<file path="src/rtl/seq_gen_tx.sv">
// ---------------------------------------------------------------------------
// seq_gen_tx -- serial pattern sequence transmitter
//
// Captures a pattern, a length and a repeat count on an accepted start.
// It then shifts the low 'len' bits of the pattern out MSB-first, one bit
// per clock, for reps+1 frames, and ends with a one-cycle done pulse.
//
// Optional feature (compile-time macro):
//   SEQ_GEN_TX_GAP_EN  defined   -> one idle GAP cycle between frames
//                      undefined -> frames are sent back-to-back
//
// Ports:
//   clk        in   rising-edge clock
//   rst        in   synchronous, active-high reset
//   start      in   transmit request, sampled only in IDLE
//   abort      in   synchronous abort of the current transmission
//   pattern    in   [WIDTH]            pattern bits, captured on start
//   len        in   [$clog2(WIDTH+1)]  bits per frame, clamped to WIDTH
//   reps       in   [4]                extra repetitions (frames = reps+1)
//   dout       out  serial data bit (0 whenever dvalid=0)
//   dvalid     out  dout carries a pattern bit
//   busy       out  high in every state except IDLE
//   done       out  one-cycle completion pulse
//   frame_cnt  out  [4] frames fully sent in the current transmission
// ---------------------------------------------------------------------------
module seq_gen_tx #(
    parameter int WIDTH = 8
) (
    input  logic                       clk,
    input  logic                       rst,
    input  logic                       start,
    input  logic                       abort,
    input  logic [WIDTH-1:0]           pattern,
    input  logic [$clog2(WIDTH+1)-1:0] len,
    input  logic [3:0]                 reps,
    output logic                       dout,
    output logic                       dvalid,
    output logic                       busy,
    output logic                       done,
    output logic [3:0]                 frame_cnt
);

    localparam int LW = $clog2(WIDTH+1);

    typedef enum logic [1:0] {
        IDLE  = 2'd0,
        SHIFT = 2'd1,
`ifdef SEQ_GEN_TX_GAP_EN
        GAP   = 2'd2,
`endif
        FIN   = 2'd3
    } state_t;

    state_t          state;
    logic [WIDTH-1:0] pat_q;   // captured pattern, frame MSB aligned to bit WIDTH-1
    logic [WIDTH-1:0] sh;      // working shift register for the current frame
    logic [LW-1:0]    len_q;
    logic [LW-1:0]    idx;     // index of the bit currently on dout
    logic [3:0]       reps_q;

    logic [LW-1:0]    len_c;
    logic [WIDTH-1:0] pat_al;
    logic             more_frames;

    // Clamp the requested length and left-align the pattern so the first
    // bit of every frame always sits at the MSB of the shift register.
    always_comb begin
        len_c  = (len > LW'(WIDTH)) ? LW'(WIDTH) : len;
        pat_al = pattern << (LW'(WIDTH) - len_c);
    end

    // Evaluated at bit 0 of a frame: another frame follows if the count of
    // completed frames (including this one) has not yet passed reps.
    assign more_frames = ({1'b0, frame_cnt} + 5'd1) <= {1'b0, reps_q};

    // busy decodes registered state only, so it never follows an input
    // combinationally.
    assign busy = (state != IDLE);

    always_ff @(posedge clk) begin
        if (rst) begin
            state     <= IDLE;
            pat_q     <= '0;
            sh        <= '0;
            len_q     <= '0;
            idx       <= '0;
            reps_q    <= '0;
            dout      <= 1'b0;
            dvalid    <= 1'b0;
            done      <= 1'b0;
            frame_cnt <= '0;
        end else begin
            // NOTE: done defaults low every cycle and is only raised on the
            // edge entering FIN; with non-blocking assignments the later
            // assignment in this block wins, giving a clean one-cycle pulse.
            done <= 1'b0;

            if (abort && state != IDLE) begin
                // frame_cnt deliberately holds its value on abort.
                state  <= IDLE;
                dvalid <= 1'b0;
                dout   <= 1'b0;
            end else begin
                case (state)
                    IDLE: begin
                        if (start && !abort) begin
                            pat_q  <= pat_al;
                            len_q  <= len_c;
                            reps_q <= reps;
                            if (len_c == '0) begin
                                state     <= FIN;
                                done      <= 1'b1;
                                frame_cnt <= reps + 4'd1;
                            end else begin
                                // First bit is presented in the cycle right
                                // after the accepting edge.
                                state     <= SHIFT;
                                frame_cnt <= '0;
                                dout      <= pat_al[WIDTH-1];
                                dvalid    <= 1'b1;
                                sh        <= pat_al << 1;
                                idx       <= len_c - 1'b1;
                            end
                        end
                    end

                    SHIFT: begin
                        if (idx != '0) begin
                            dout <= sh[WIDTH-1];
                            sh   <= sh << 1;
                            idx  <= idx - 1'b1;
                        end else if (more_frames) begin
                            frame_cnt <= frame_cnt + 4'd1;
`ifdef SEQ_GEN_TX_GAP_EN
                            state  <= GAP;
                            dvalid <= 1'b0;
                            dout   <= 1'b0;
`else
                            // Back-to-back: reload straight from the capture.
                            dout <= pat_q[WIDTH-1];
                            sh   <= pat_q << 1;
                            idx  <= len_q - 1'b1;
`endif
                        end else begin
                            state     <= FIN;
                            done      <= 1'b1;
                            frame_cnt <= reps_q + 4'd1;  // wraps to 0 for reps=15
                            dvalid    <= 1'b0;
                            dout      <= 1'b0;
                        end
                    end

`ifdef SEQ_GEN_TX_GAP_EN
                    GAP: begin
                        state  <= SHIFT;
                        dout   <= pat_q[WIDTH-1];
                        dvalid <= 1'b1;
                        sh     <= pat_q << 1;
                        idx    <= len_q - 1'b1;
                    end
`endif

                    FIN: begin
                        state <= IDLE;
                    end

                    default: begin
                        state  <= IDLE;
                        dvalid <= 1'b0;
                        dout   <= 1'b0;
                    end
                endcase
            end
        end
    end

endmodule
</file>
<file path="config.mk">
export PLATFORM = ihp-sg13g2
export DESIGN_NAME = seq_gen_tx
export DESIGN_NICKNAME = d
export VERILOG_FILES = /design/src/rtl/seq_gen_tx.sv
export SDC_FILE = /design/constraint.sdc
export NUM_CORES = 1
export LEC_CHECK = 0
export BUFFER_PORTS_ARGS = -buffer_cell sg13g2_buf_2
export CORE_ASPECT_RATIO = 0.5
export CORE_MARGIN = 30
export CORE_UTILIZATION = 45
export CTS_CLUSTER_SIZE = 6
export DETAILED_ROUTE_END_ITERATION = 8
export GPL_TIMING_DRIVEN = 0
export PLACE_DENSITY = 0.76
export SETUP_SLACK_MARGIN = 0.3
export SLEW_MARGIN = 20
export SYNTH_ARGS = -nofsm -noshare
export SYNTH_HDL_FRONTEND = slang
export SYNTH_SLANG_ARGS = --single-unit
</file>
<file path="constraint.sdc">
create_clock -name clk -period 1.28 [get_ports clk]
set_input_delay 0.256 -clock clk [delete_from_list [all_inputs] [get_ports clk]]
set_output_delay 0.256 -clock clk [all_outputs]
set_load 0.01 [all_outputs]
</file>
---- Word level (Yosys, flattened, before mapping) ----
Index checks and enable logic that the tools add are counted.
operators by class
  bitwise operators ....................... 2
  shift-type cells ........................ 1
  reduce and logical (&&, ||, !) cells .... 15
  eq/ne operators ......................... 7
  order comparisons ....................... 2
  divide/modulo/power cells ............... 0
  $add $sub $neg .......................... 8
  multipliers ............................. 0
  mux-type cells .......................... 36
operators with widths
  kind                   count
  $mux W4                9
  $mux W8                4
  $pmux W4 S2            2
  $pmux W8 S2            1
  $add A4 B1 Y4 const B  3
  $mux W1                12
  $sub A4 B1 Y4 const B  3
  $reduce_and A5 Y1      2
  $reduce_and A3 Y1      3
  $mux W2                4
  $ne A2 B2 Y1 const B   4
  $shl A8 B4 Y8          1
  $pmux W1 S3            2
  $add A4 B1 Y5 const B  1
  $le A5 B4 Y1           1
  $gt A4 B4 Y1 const B   1
  $logic_not A4 Y1       1
  $pmux W2 S2            1
  $reduce_and A4 Y1      1
  $reduce_bool A2 Y1     2
  $reduce_bool A4 Y1     1
  $sub A4 B4 Y4 const A  1
  $ne A3 B3 Y1 const B   1
  $eq A2 B1 Y1 const B   1
  other kinds (7)        9
storage, ports and cells
  output and inout port bits .............. 8
  register bits after elaboration ......... 37
  bits of input ports ..................... 20
  memories kept ........................... 0
  latch bits .............................. 0
  memory bits (read-only) ................. 0
  RAM bits ................................ 0
  logic and storage cells ................. 81

---- Logic depth before layout (Yosys ltp) ----
Gate-level depths: netlist (run 1).
  depth in word-level cells ............... 7
  gate-level depth with buffers ........... 8
  mapped depth without buffers ............ 6

---- Least setup slack after synthesis (run 1) ----
No wires, ideal clock.
  path type ............................... in2reg
  start ................................... input len[1]
  end ..................................... register idx[1]
  required time ........................... 1.154 ns
  stages .................................. 8
  arrival ................................. 1.021 ns
  path buffers ............................ 2
  path slack .............................. 0.133 ns
  setup time .............................. 0.126 ns
  path through ............................ buf_8 nor3_2 nand2_1 o21ai_1 or2_1 buf_8 nor4_2 nor3_2
between the ends
  word-level cells in the longest chain between the ends .. 6
  elaborated cells on any way between the ends .. 9
  classes of those cells .................. add/sub (1); order compare (1); eq/ne (1); mux (4); reduce/logical (2)
RTL lines
  what                    RTL line  text
  start: declaration      34        input logic [$clog2(WIDTH+1)-1:0] len,
  $gt A4 B4 Y1            68        len_c = (len > LW'(WIDTH)) ? LW'(WIDTH) : len;
  $mux W4 (*)             68
  $sub A4 B1 Y4           122       idx <= len_c - 1'b1;
  $mux W4                 110       if (len_c == '0) begin
  $mux W4                 106       if (start && !abort) begin
  $pmux W4 S2             104       case (state)
  end signal: assignment  122
  end signal: assignment  131       idx <= idx - 1'b1;
  end signal: assignment  142       idx <= len_q - 1'b1;
  end: declaration        58        logic [LW-1:0] idx;
Every way passes the cells marked *; elsewhere a longest branch is shown, timed or not. The select of a mux whose other input is x is not followed.
A chain may end at the register's enable or synchronous reset.

---- Worst setup path in the final report (run 1) ----
  start ................................... register idx[2]
  end ..................................... register frame_cnt[3]
between the ends
  word-level cells in the longest chain between the ends .. 3
RTL lines
  what                         RTL line  text
  $reduce_bool A4 Y1           128       if (idx != '0) begin
  $ne A2 B2 Y1 (no line)       -
  $reduce_and A4 Y1 (no line)  -
  end signal: assignment       113       frame_cnt <= reps + 4'd1;
  end signal: assignment       133       frame_cnt <= frame_cnt + 4'd1;
  end signal: assignment       147       frame_cnt <= reps_q + 4'd1;
  end: declaration             40        output logic [3:0] frame_cnt
No other way between the ends.

==> metrics.yaml, run 1 <==
worst_setup_path:
  worstSetupEndpointType: "register"
  critPathMaxFanout: 3
  worstSetupPathType: "reg2reg"
  rr_worst_depth: 8
  cp-start-kind: "register"
  cp.required_ns: 1.34
  cp.arrival_ns: 1.42
yosys:
  synth_comb_area_leader: "simple AND/OR/NAND/NOR gates"
  yosys-top-cells-count: "nand2_1, a21oi_1, dfrbpq_1, nor2_1, nand3_1"
  synthMuxAreaShare: 0.0398
  syn_inst: 333
  synthXorXnorAreaFrac: 0.0126
  ys_ff_latch: 36
  yosysWarnings: 1
  avgSynthCellArea_um2: 13.8
  synth-compound-area-share: 0.178
  yosys.area.top_type_share: 0.383
  ys_dominant_reg_cell: "dfrbpq_1"
  synth.most_common_cell: "nand2_1"
  yosysSeqAreaShare: 0.383
  synthSimpleGateAreaFrac: 0.325
  ys_types: 36
  syn_area_um2: 4600
  yosys-top-cells-area: "dfrbpq_1, nand2_1, a21oi_1"
  post-synth-top-area-cell: "dfrbpq_1"
detailed_routing:
  drt_iter0_markers: 230
  vias_per_cell: 6.82
  routed_wl_mm: 14.8
  route.detailed.drc: 0
  avgRoutedWirePerCell_um: 30.1
  drtPass1Iterations: 5
  vias: 3348
  ant_nets: 0
outcome:
  run_status: "finished with violations"
  violations: "negative setup slack"
die:
  start_util: 0.474
  ioPinCount: 28
  core_um2: 9700
  taps: 0
  placementRows: 18
  die_x_um: 203
  dieArea_um2: 26700
  die_y_um: 131
min_path:
  hold_path.class: "in2reg"
  hold_path_depth: 2
power_and_ir_drop:
  p_int_w: 0.00253
  ir_worst_vdd_uv: 8230
  combPwrFrac: 0.227
  clkPwrFrac: 0.274
  power_density_nw_per_um2: 471
  leakagePower_nw: 242
  p_switching_w: 0.000780
  switching_share: 0.236
  power_frac_seq: 0.499
clock_network:
  cts.path.max_buffers: 2
  cts-root-buf: "buf_8"
  cts_hold_buffers: 0
  insertion_delay_ns: 0.18
  htreeDepth: 3
  cts_made_buffers: 9
  tritoncts: "done"
  cts.sinks: 36
  clkTransAtPathRegs_ns: 0.03
global_routing:
  antenna_found_initial: 0
  grt_start_max_net_pins: 9
  first_global_vias: 2831
  grtUsageTotal: 0.0592
  gr-usage-metal4: 0.00212
  grt_use_metal3: 0.0888
  gr-max-usage-layer: "Metal2"
  use_metal2: 0.153
  grt-ovfl-total: 0
  grt_pass1_wl_mm: 18.9
sta:
  fin_crit_ns: 1.36
  hold_viol: 0
  tightest_slew_ns: 0.295
  fin_crit_sh: 1.06
  skew_ns: 0.00513
  setup_viol: 6
  grt_setup_unrepaired: "yes"
  max_freq_ghz: 0.737
  hold_ws_ns: 0.250
  report.final.slew_viol_count: 0
  max_slew_margin: 0.882
  fin_ws_ns: -0.0776
  drv_fanout: 0
place:
  gp_congestion: 0.481
  dp_slack_ns: -0.540
  dp.cells: 412
  hpwl_mm: 8.30
  io_buffers: 24
finish:
  drive_gt1_frac: 0.379
  antenna_cells: 0
  nNetsFinal: 506
  syn2layout_area_growth_pct: 52.5
  layout.cells.non_filler: 491
  final-seq-area_um2: 1790
  multi_input_area_um2: 2900
  fill_cells: 375
job:
  maxCapViolCount: 0
cell usage in the layout, fill, tap and decap left out, types with 5 or more instances in the layout:
master / instances
nor2_2: 18
nand2_2: 30
nand2_1: 24
nand2b_1: 5
a21oi_1: 23
tiehi: 36
buf_2: 41
nor2b_1: 5
buf_16: 11
o21ai_1: 17
a221oi_1: 9
buf_8: 27
nor2b_2: 6
nor3_2: 11
mux2_1: 8
or2_1: 6
nand3_1: 20
and2_1: 7
inv_1: 15
dfrbpq_1: 24
buf_1: 56
nor2_1: 16
a22oi_1: 11
dfrbpq_2: 12
a21oi_2: 17
registers in the layout, summed over array words and instances (netlist names):
signal,flops
pat_q,8
state,2
len_q,4
frame_cnt,4
dvalid,1
reps_q,4
done,1
sh,7
dout,1
idx,4
worst paths after layout:
kind | start | endpoint | slack [ns]
worst max-delay path | idx[2]$_SDFFE_PP0P_ | frame_cnt[3]$_SDFFE_PP0P_ | -0.08
worst max register to register | idx[2]$_SDFFE_PP0P_ | frame_cnt[3]$_SDFFE_PP0P_ | -0.08
worst min register to register | sh[4]$_SDFFE_PP0P_ | sh[4]$_SDFFE_PP0P_ | 0.31
worst min-delay path | rst | state[1]$_SDFFE_PP0P_ | 0.25
logic make-up (layout without fill, tap and decap cells):
kind of cell    Yosys count  after routing
simple gates            169            169
compound gates           81             81
flops                    36             36
buf+inv                  33            156
mux                       9              9
xor+xnor                  4              4
other cells               1             36
worst max-delay path: stages, from the launching register on:
cell      delay (ns)
dfrbpq_2        0.20
buf_2           0.09
or4_1           0.23
buf_8           0.10
nor2_1          0.11
a21oi_1         0.14
nor3_1          0.15
mux2_1          0.13
or2_1           0.08
layout make-up:
cell class | count | area share
clock inverter | 4 | 0.00310
sequential | 36 | 0.254
multi-input combinational | 263 | 0.413
buffer | 20 | 0.0478
clock buffer | 12 | 0.0334
timing repair buffer | 107 | 0.200
tie | 36 | 0.0372
inverter | 13 | 0.0106
repair_timing:
action,4_1_cts,5_1_grt
setup buffers,37,26
resized for setup,86,75
pin swaps,25,31
endpoints found under the setup margin,36,36
per-stage QoR:
stage / cell area (µm²) / utilization / TNS, ns / power [W]
floorplan: 4930 / - / 0 / 0.00194
global placement: 5150 / 0.531 / -0.910 / 0.00206
detailed placement: 5290 / 0.546 / -6.51 / 0.00209
CTS: 6320 / 0.651 / 0 / 0.00310
global route: 7020 / 0.723 / -0.695 / 0.00340
finish: 7020 / 0.723 / -0.202 / 0.00331
power by group through the flow:
| stage | combinational [W] | sequential (W) | clock [W] |
|---|---|---|---|
| global placement | 0.000408 | 0.00165 | 0 |
| finish | 0.000752 | 0.00165 | 0.000906 |
| detailed placement | 0.000439 | 0.00165 | 0 |
| floorplan | 0.000296 | 0.00164 | 0 |
| CTS | 0.000563 | 0.00164 | 0.000897 |
| global route | 0.000790 | 0.00165 | 0.000956 |
per-layer routing:
| layer | up-vias | wire, µm |
|---|---|---|
| Metal4 | 26 | 1850 |
| Metal3 | 339 | 5790 |
| Metal5 | - | 196 |
| Metal1 | 1461 | - |
| Metal2 | 1522 | 6970 |
Power figures use the tool's default switching activity.
==> run 2, diff against run 1 <==
--- a/config.mk
+++ b/config.mk
@@ -6,9 +6,10 @@
 export NUM_CORES = 1
 export LEC_CHECK = 0
 export BUFFER_PORTS_ARGS = -buffer_cell sg13g2_buf_2
-export CORE_ASPECT_RATIO = 0.5
+export CORE_ASPECT_RATIO = 0.8
 export CORE_MARGIN = 30
 export CORE_UTILIZATION = 45
+export CTS_BUF_LIST = sg13g2_buf_4
 export CTS_CLUSTER_SIZE = 6
 export DETAILED_ROUTE_END_ITERATION = 8
 export GPL_TIMING_DRIVEN = 0
==> run 2 against run 1 <==
The run still ends with negative setup slack unresolved. Global-route usage grew 0.17 points. Core utilization down 2.3 points. Worst setup slack got worse by 0.021 ns. Sequential power about the same. Count of clock-buffer cells in the layout down 3. Via count shrank 8.0%. Clock power down 37%. Largest cell class unchanged. Largest power group unchanged.
==> metrics.yaml, run 2 (synthesis gave the netlist of run 1 again) <==
sta:
  skew_ns: 0.00905
  grt_setup_unrepaired: "yes"
  tightest_slew_ns: 0.279
  hold_viol: 0
  setup_viol: 10
  fin_ws_ns: -0.0982
  max_freq_ghz: 0.726
  fin_crit_sh: 1.08
  max_slew_margin: 0.889
  drv_fanout: 0
  report.final.slew_viol_count: 0
  fin_crit_ns: 1.38
power_and_ir_drop:
  power_density_nw_per_um2: 428
  leakagePower_nw: 243
  finalPower_w: 0.00293
  ir_worst_vdd_uv: 4400
finish:
  nNetsFinal: 501
  final_core_util: 0.700
  antenna_cells: 0
  top_regs: "pat_q: 8 flops, sh: 7 flops"
  largest_reg_flops: 8
  final_cell_mix: "buf_1, buf_2, tiehi, nand2_1, a21oi_2"
  fill_cells: 434
  multi_input_area_um2: 2920
  drive_gt1_frac: 0.379
  final-seq-area_um2: 1790
  syn2layout_area_growth_pct: 48.6
  final_common_cell: "buf_1"
  top_register: "pat_q"
detailed_routing:
  drt_iter0_markers: 368
  vias_per_cell: 6.34
  ant_nets: 0
  route.detailed.drc: 0
  avgRoutedWirePerCell_um: 26.6
  vias: 3080
  routed_wl_mm: 12.9
  drtPass1Iterations: 4
global_routing:
  gr-max-usage-layer: "Metal2"
  grt-ovfl-total: 0
  antenna_found_initial: 0
  grt_use_metal3: 0.0926
  grt_pass1_wl_mm: 18.2
  first_global_vias: 2841
  grtUsageTotal: 0.0609
  grt_start_max_net_pins: 9
  use_metal2: 0.160
  gr-usage-metal4: 0.000175
worst_setup_path:
  worstSetupPathType: "reg2reg"
  crit_top_cell: "buf_2"
  cp_slowest_cell: "dfrbpq_2"
  critPathMaxStageDelay_ns: 0.21
  path_cells: "nor2b_2 > or2_1 > a221oi_1 > buf_2 > nor2_2 > buf_2 > buf_8 > nand3_1 > a21oi_1"
  rrSetupSlack_ns: -0.1
  cp.required_ns: 1.37
  cp-start-kind: "register"
  cp.arrival_ns: 1.47
  crit_family: "simple AND/OR/NAND/NOR gates"
  cp.buffers_inverters: 3
  r2r-start: "reps_q[3]$_SDFFE_PP0P_"
  rr_worst_depth: 9
  worstSetupEndpointType: "register"
  critPathMaxFanout: 5
  r2r_end: "sh[5]$_SDFFE_PP0P_"
die:
  start_util: 0.471
  core_um2: 9770
  ioPinCount: 28
  die_y_um: 150
  die_x_um: 173
  placementRows: 23
  taps: 0
  dieArea_um2: 26000
clock_network:
  cts_hold_buffers: 0
  cts.path.max_buffers: 2
  insertion_delay_ns: 0.24
  clkTransAtPathRegs_ns: 0.04
  cts_made_buffers: 9
  cts-root-buf: "buf_4"
  cts.sinks: 36
  tritoncts: "done"
  htreeDepth: 3
min_path:
  hold_path_depth: 2
  min_to: "state[1]$_SDFFE_PP0P_"
  worstHoldStart: "rst"
  hold_path.class: "in2reg"
place:
  hpwl_mm: 8.06
  io_buffers: 24
  dp_slack_ns: -0.419
  gp_congestion: 0.487
job:
  maxCapViolCount: 0
outcome:
  violations: "negative setup slack"
  run_status: "finished with violations"
==> run 2: layer usage <==
layer,vias up,wire (µm),share of wire
Metal1,1456,-,-
Metal2,1422,6730,0.52
Metal3,202,5270,0.41
Metal4,0,949,0.073
Metal5,-,0,0
==> run 2: area by class of cell <==
class                      count  area share
inverter                      13      0.0106
buffer                        20      0.0486
multi-input combinational    263       0.427
sequential                    36       0.261
timing repair buffer         102       0.190
tie                           36      0.0382
clock buffer                   9      0.0191
clock inverter                 7     0.00557
==> run 2: worst max-delay path by stage <==
stage / startpoint / endpoint / slack [ns] / cells past startpoint
after floorplan: reps_q[3]$_SDFFE_PP0P_ / sh[6]$_SDFFE_PP0P_ / 0.19 / 7
after global placement: len[0] / dout$_SDFFE_PP0P_ / -0.07 / 7
after detailed placement: state[1]$_SDFFE_PP0P_ / idx[3]$_SDFFE_PP0P_ / -0.42 / 10
after CTS: state[1]$_SDFFE_PP0P_ / idx[0]$_SDFFE_PP0P_ / 0.05 / 10
after global routing: state[1]$_SDFFE_PP0P_ / sh[5]$_SDFFE_PP0P_ / -0.13 / 11
final: reps_q[3]$_SDFFE_PP0P_ / sh[5]$_SDFFE_PP0P_ / -0.1 / 9
==> run 2: timing repair <==
item                                    CTS  global route
resized for setup                       104            42
setup buffers                            39            19
pin swaps                                30            29
hold endpoints to repair                  0             0
endpoints found under the setup margin   36            36
==> run 2: metrics by stage <==
stage          TNS (ns)  std cells  hold slack, ns  instance area [µm²]
2_1_floorplan         0        368           0.277                 4930
3_3_place_gp     -0.212        392           0.286                 5150
3_5_place_dp      -4.79        412           0.290                 5290
4_1_cts               0        467           0.177                 6430
5_1_grt           -1.04        486           0.183                 6840
6_report         -0.252        486           0.196                 6840
==> run 2: power breakdown <==
group	switching [W]	internal [W]
Sequential	0.0000381	0.00160
Combinational	0.000361	0.000352
Clock	0.000299	0.000274
Total	0.000698	0.00223
==> run 2: worst register-to-register path, stage delays in order (launching register included) <==
cell and delay [ns]:
dfrbpq_2 0.21, nor2b_2 0.15, or2_1 0.11, a221oi_1 0.09
buf_2 0.12, nor2_2 0.11, buf_2 0.12, buf_8 0.08
nand3_1 0.12, a21oi_1 0.13
==> run 3, diff against run 2 <==
--- a/config.mk
+++ b/config.mk
@@ -10,9 +10,9 @@
 export CORE_MARGIN = 30
 export CORE_UTILIZATION = 45
 export CTS_BUF_LIST = sg13g2_buf_4
-export CTS_CLUSTER_SIZE = 6
 export DETAILED_ROUTE_END_ITERATION = 8
 export GPL_TIMING_DRIVEN = 0
+export MAX_ROUTING_LAYER = Metal4
 export PLACE_DENSITY = 0.76
 export SETUP_SLACK_MARGIN = 0.3
 export SLEW_MARGIN = 20
==> constraint.sdc (replaced) <==
create_clock -name clk -period 1.41 [get_ports clk]
set_input_delay 0.282 -clock clk [delete_from_list [all_inputs] [get_ports clk]]
set_output_delay 0.282 -clock clk [all_outputs]
set_load 0.01 [all_outputs]
==> run 3 against run 2 <==
The flow now finishes without violations. Count of clock-buffer cells in the layout stayed put. Total power is 13% lower. Global-route usage is 1.8 points higher. Cell count is 4.3% lower. Sequential share of layout area is 1.5 points higher. Sequential power is 9% lower. Hold slack better by 0.047 ns. Wire length is 8.7% lower. Combinational power is 20% lower. Worst setup slack better by 0.24 ns. First-iteration DRC count is 12% lower. Critical endpoint is now idx[2]$_SDFFE_PP0P_. Largest power group unchanged.
==> metrics.yaml, run 3 (synthesis gave the netlist of run 1 again) <==
worst_setup_path:
  critPathMaxFanout: 7
  cp.required_ns: 1.51
  cp-start-kind: "register"
  cp.arrival_ns: 1.37
  worstSetupEndpointType: "register"
  worstSetupPathType: "reg2reg"
clock_network:
  cts.path.max_buffers: 2
  tritoncts: "done"
  insertion_delay_ns: 0.23
  clkTransAtPathRegs_ns: 0.04
  cts.sinks: 36
  cts_hold_buffers: 0
  cts_made_buffers: 9
  cts-root-buf: "buf_4"
  htreeDepth: 3
die:
  start_util: 0.471
  placementRows: 23
  core_um2: 9770
  ioPinCount: 28
  die_x_um: 173
  taps: 0
  die_y_um: 150
  dieArea_um2: 26000
finish:
  nNetsFinal: 483
  final_cell_mix: "buf_1, nand2_1, buf_2, tiehi, dfrbpq_1"
  fill_cells: 466
  syn2layout_area_growth_pct: 40.2
  final_common_cell: "buf_1"
  top_regs: "pat_q: 8 flops, sh: 7 flops"
  final-seq-area_um2: 1780
  largest_reg_flops: 8
  top_register: "pat_q"
  drive_gt1_frac: 0.308
  multi_input_area_um2: 2780
  antenna_cells: 0
sta:
  hold_viol: 0
  fin_ws_ns: 0.142
  max_freq_ghz: 0.789
  skew_ns: 0.00457
  setup_viol: 0
  tightest_slew_ns: 0.232
  drv_fanout: 0
  report.final.slew_viol_count: 0
  max_slew_margin: 0.907
  grt_setup_unrepaired: "yes"
  fin_crit_ns: 1.27
  fin_crit_sh: 0.899
global_routing:
  first_global_vias: 2754
  grt-ovfl-total: 0
  grt_start_max_net_pins: 9
  grtUsageTotal: 0.0791
  antenna_found_initial: 0
  grt_pass1_wl_mm: 17.3
detailed_routing:
  vias_per_cell: 6.29
  route.detailed.drc: 0
  drtPass1Iterations: 4
  ant_nets: 0
  avgRoutedWirePerCell_um: 25.4
  drt_iter0_markers: 325
  routed_wl_mm: 11.8
  vias: 2926
power_and_ir_drop:
  combPwrFrac: 0.224
  p_int_w: 0.00197
  finalPower_w: 0.00255
  ir_worst_vdd_uv: 6430
  power_density_nw_per_um2: 396
  clkPwrFrac: 0.194
  p_switching_w: 0.000579
  leakagePower_nw: 259
  power_frac_seq: 0.582
  switching_share: 0.227
outcome:
  run_status: "finished, final reports clean"
place:
  gp_congestion: 0.611
  dp_slack_ns: -0.264
  hpwl_mm: 8.15
  io_buffers: 24
min_path:
  hold_path.class: "in2reg"
job:
  maxCapViolCount: 0
-- run 3: cell type report --
cell class	count	share of cell area
buffer	20	0.0538
clock buffer	9	0.0203
clock inverter	4	0.00338
inverter	13	0.0115
multi-input combinational	263	0.431
sequential	36	0.276
tie	36	0.0405
timing repair buffer	84	0.163
-- run 3: worst max-delay path, stage by stage, from the launching register on --
cell	delay [ns]
dfrbpq_1	0.19
buf_8	0.08
buf_16	0.07
nand2b_2	0.15
mux2_1	0.18
nor3_2	0.16
buf_2	0.13
xor2_1	0.11
a21oi_1	0.08
-- run 3: stage by stage --
stage / std cells / setup TNS [ns] / hold WS, ns / area, µm² / util
2_1_floorplan: 368 / 0 / 0.277 / 4910 / -
3_3_place_gp: 392 / 0 / 0.284 / 5130 / 0.525
3_5_place_dp: 412 / -2.58 / 0.290 / 5270 / 0.540
4_1_cts: 453 / 0 / 0.215 / 5980 / 0.612
5_1_grt: 465 / 0 / 0.234 / 6450 / 0.660
6_report: 465 / 0 / 0.243 / 6450 / 0.660
-- run 3: final timing paths --
path                          from                     to  cells after the start  slack, ns
max          state[1]$_SDFFE_PP0P_    idx[2]$_SDFFE_PP0P_                      8       0.14
min                          abort  state[0]$_SDFFE_PP0P_                      2       0.24
max reg2reg  state[1]$_SDFFE_PP0P_    idx[2]$_SDFFE_PP0P_                      8       0.14
min reg2reg     sh[4]$_SDFFE_PP0P_     sh[4]$_SDFFE_PP0P_                      2       0.31
-- run 3: metal layers --
layer | vias to the layer above | global-route usage | routed length (µm)
Metal2 | 1361 | 0.143 | 6020
Metal3 | 149 | 0.0903 | 5040
Metal5 | - | - | 0
Metal4 | 0 | 0.000175 | 763
Metal1 | 1416 | - | -
-- run 3: power by group through the flow --
| stage | Sequential (W) | Combinational (W) | Clock, W |
|---|---|---|---|
| after CTS | 0.00148 | 0.000480 | 0.000500 |
| after detailed placement | 0.00150 | 0.000391 | 0 |
| after global routing | 0.00149 | 0.000612 | 0.000541 |
| final | 0.00149 | 0.000571 | 0.000495 |
| after floorplan | 0.00149 | 0.000266 | 0 |
| after global placement | 0.00149 | 0.000364 | 0 |
-- run 3: what timing repair did --
item	in CTS	in global routing
setup endpoints to repair	36	35
resized for setup	66	50
pin swaps	33	16
setup buffers	28	12
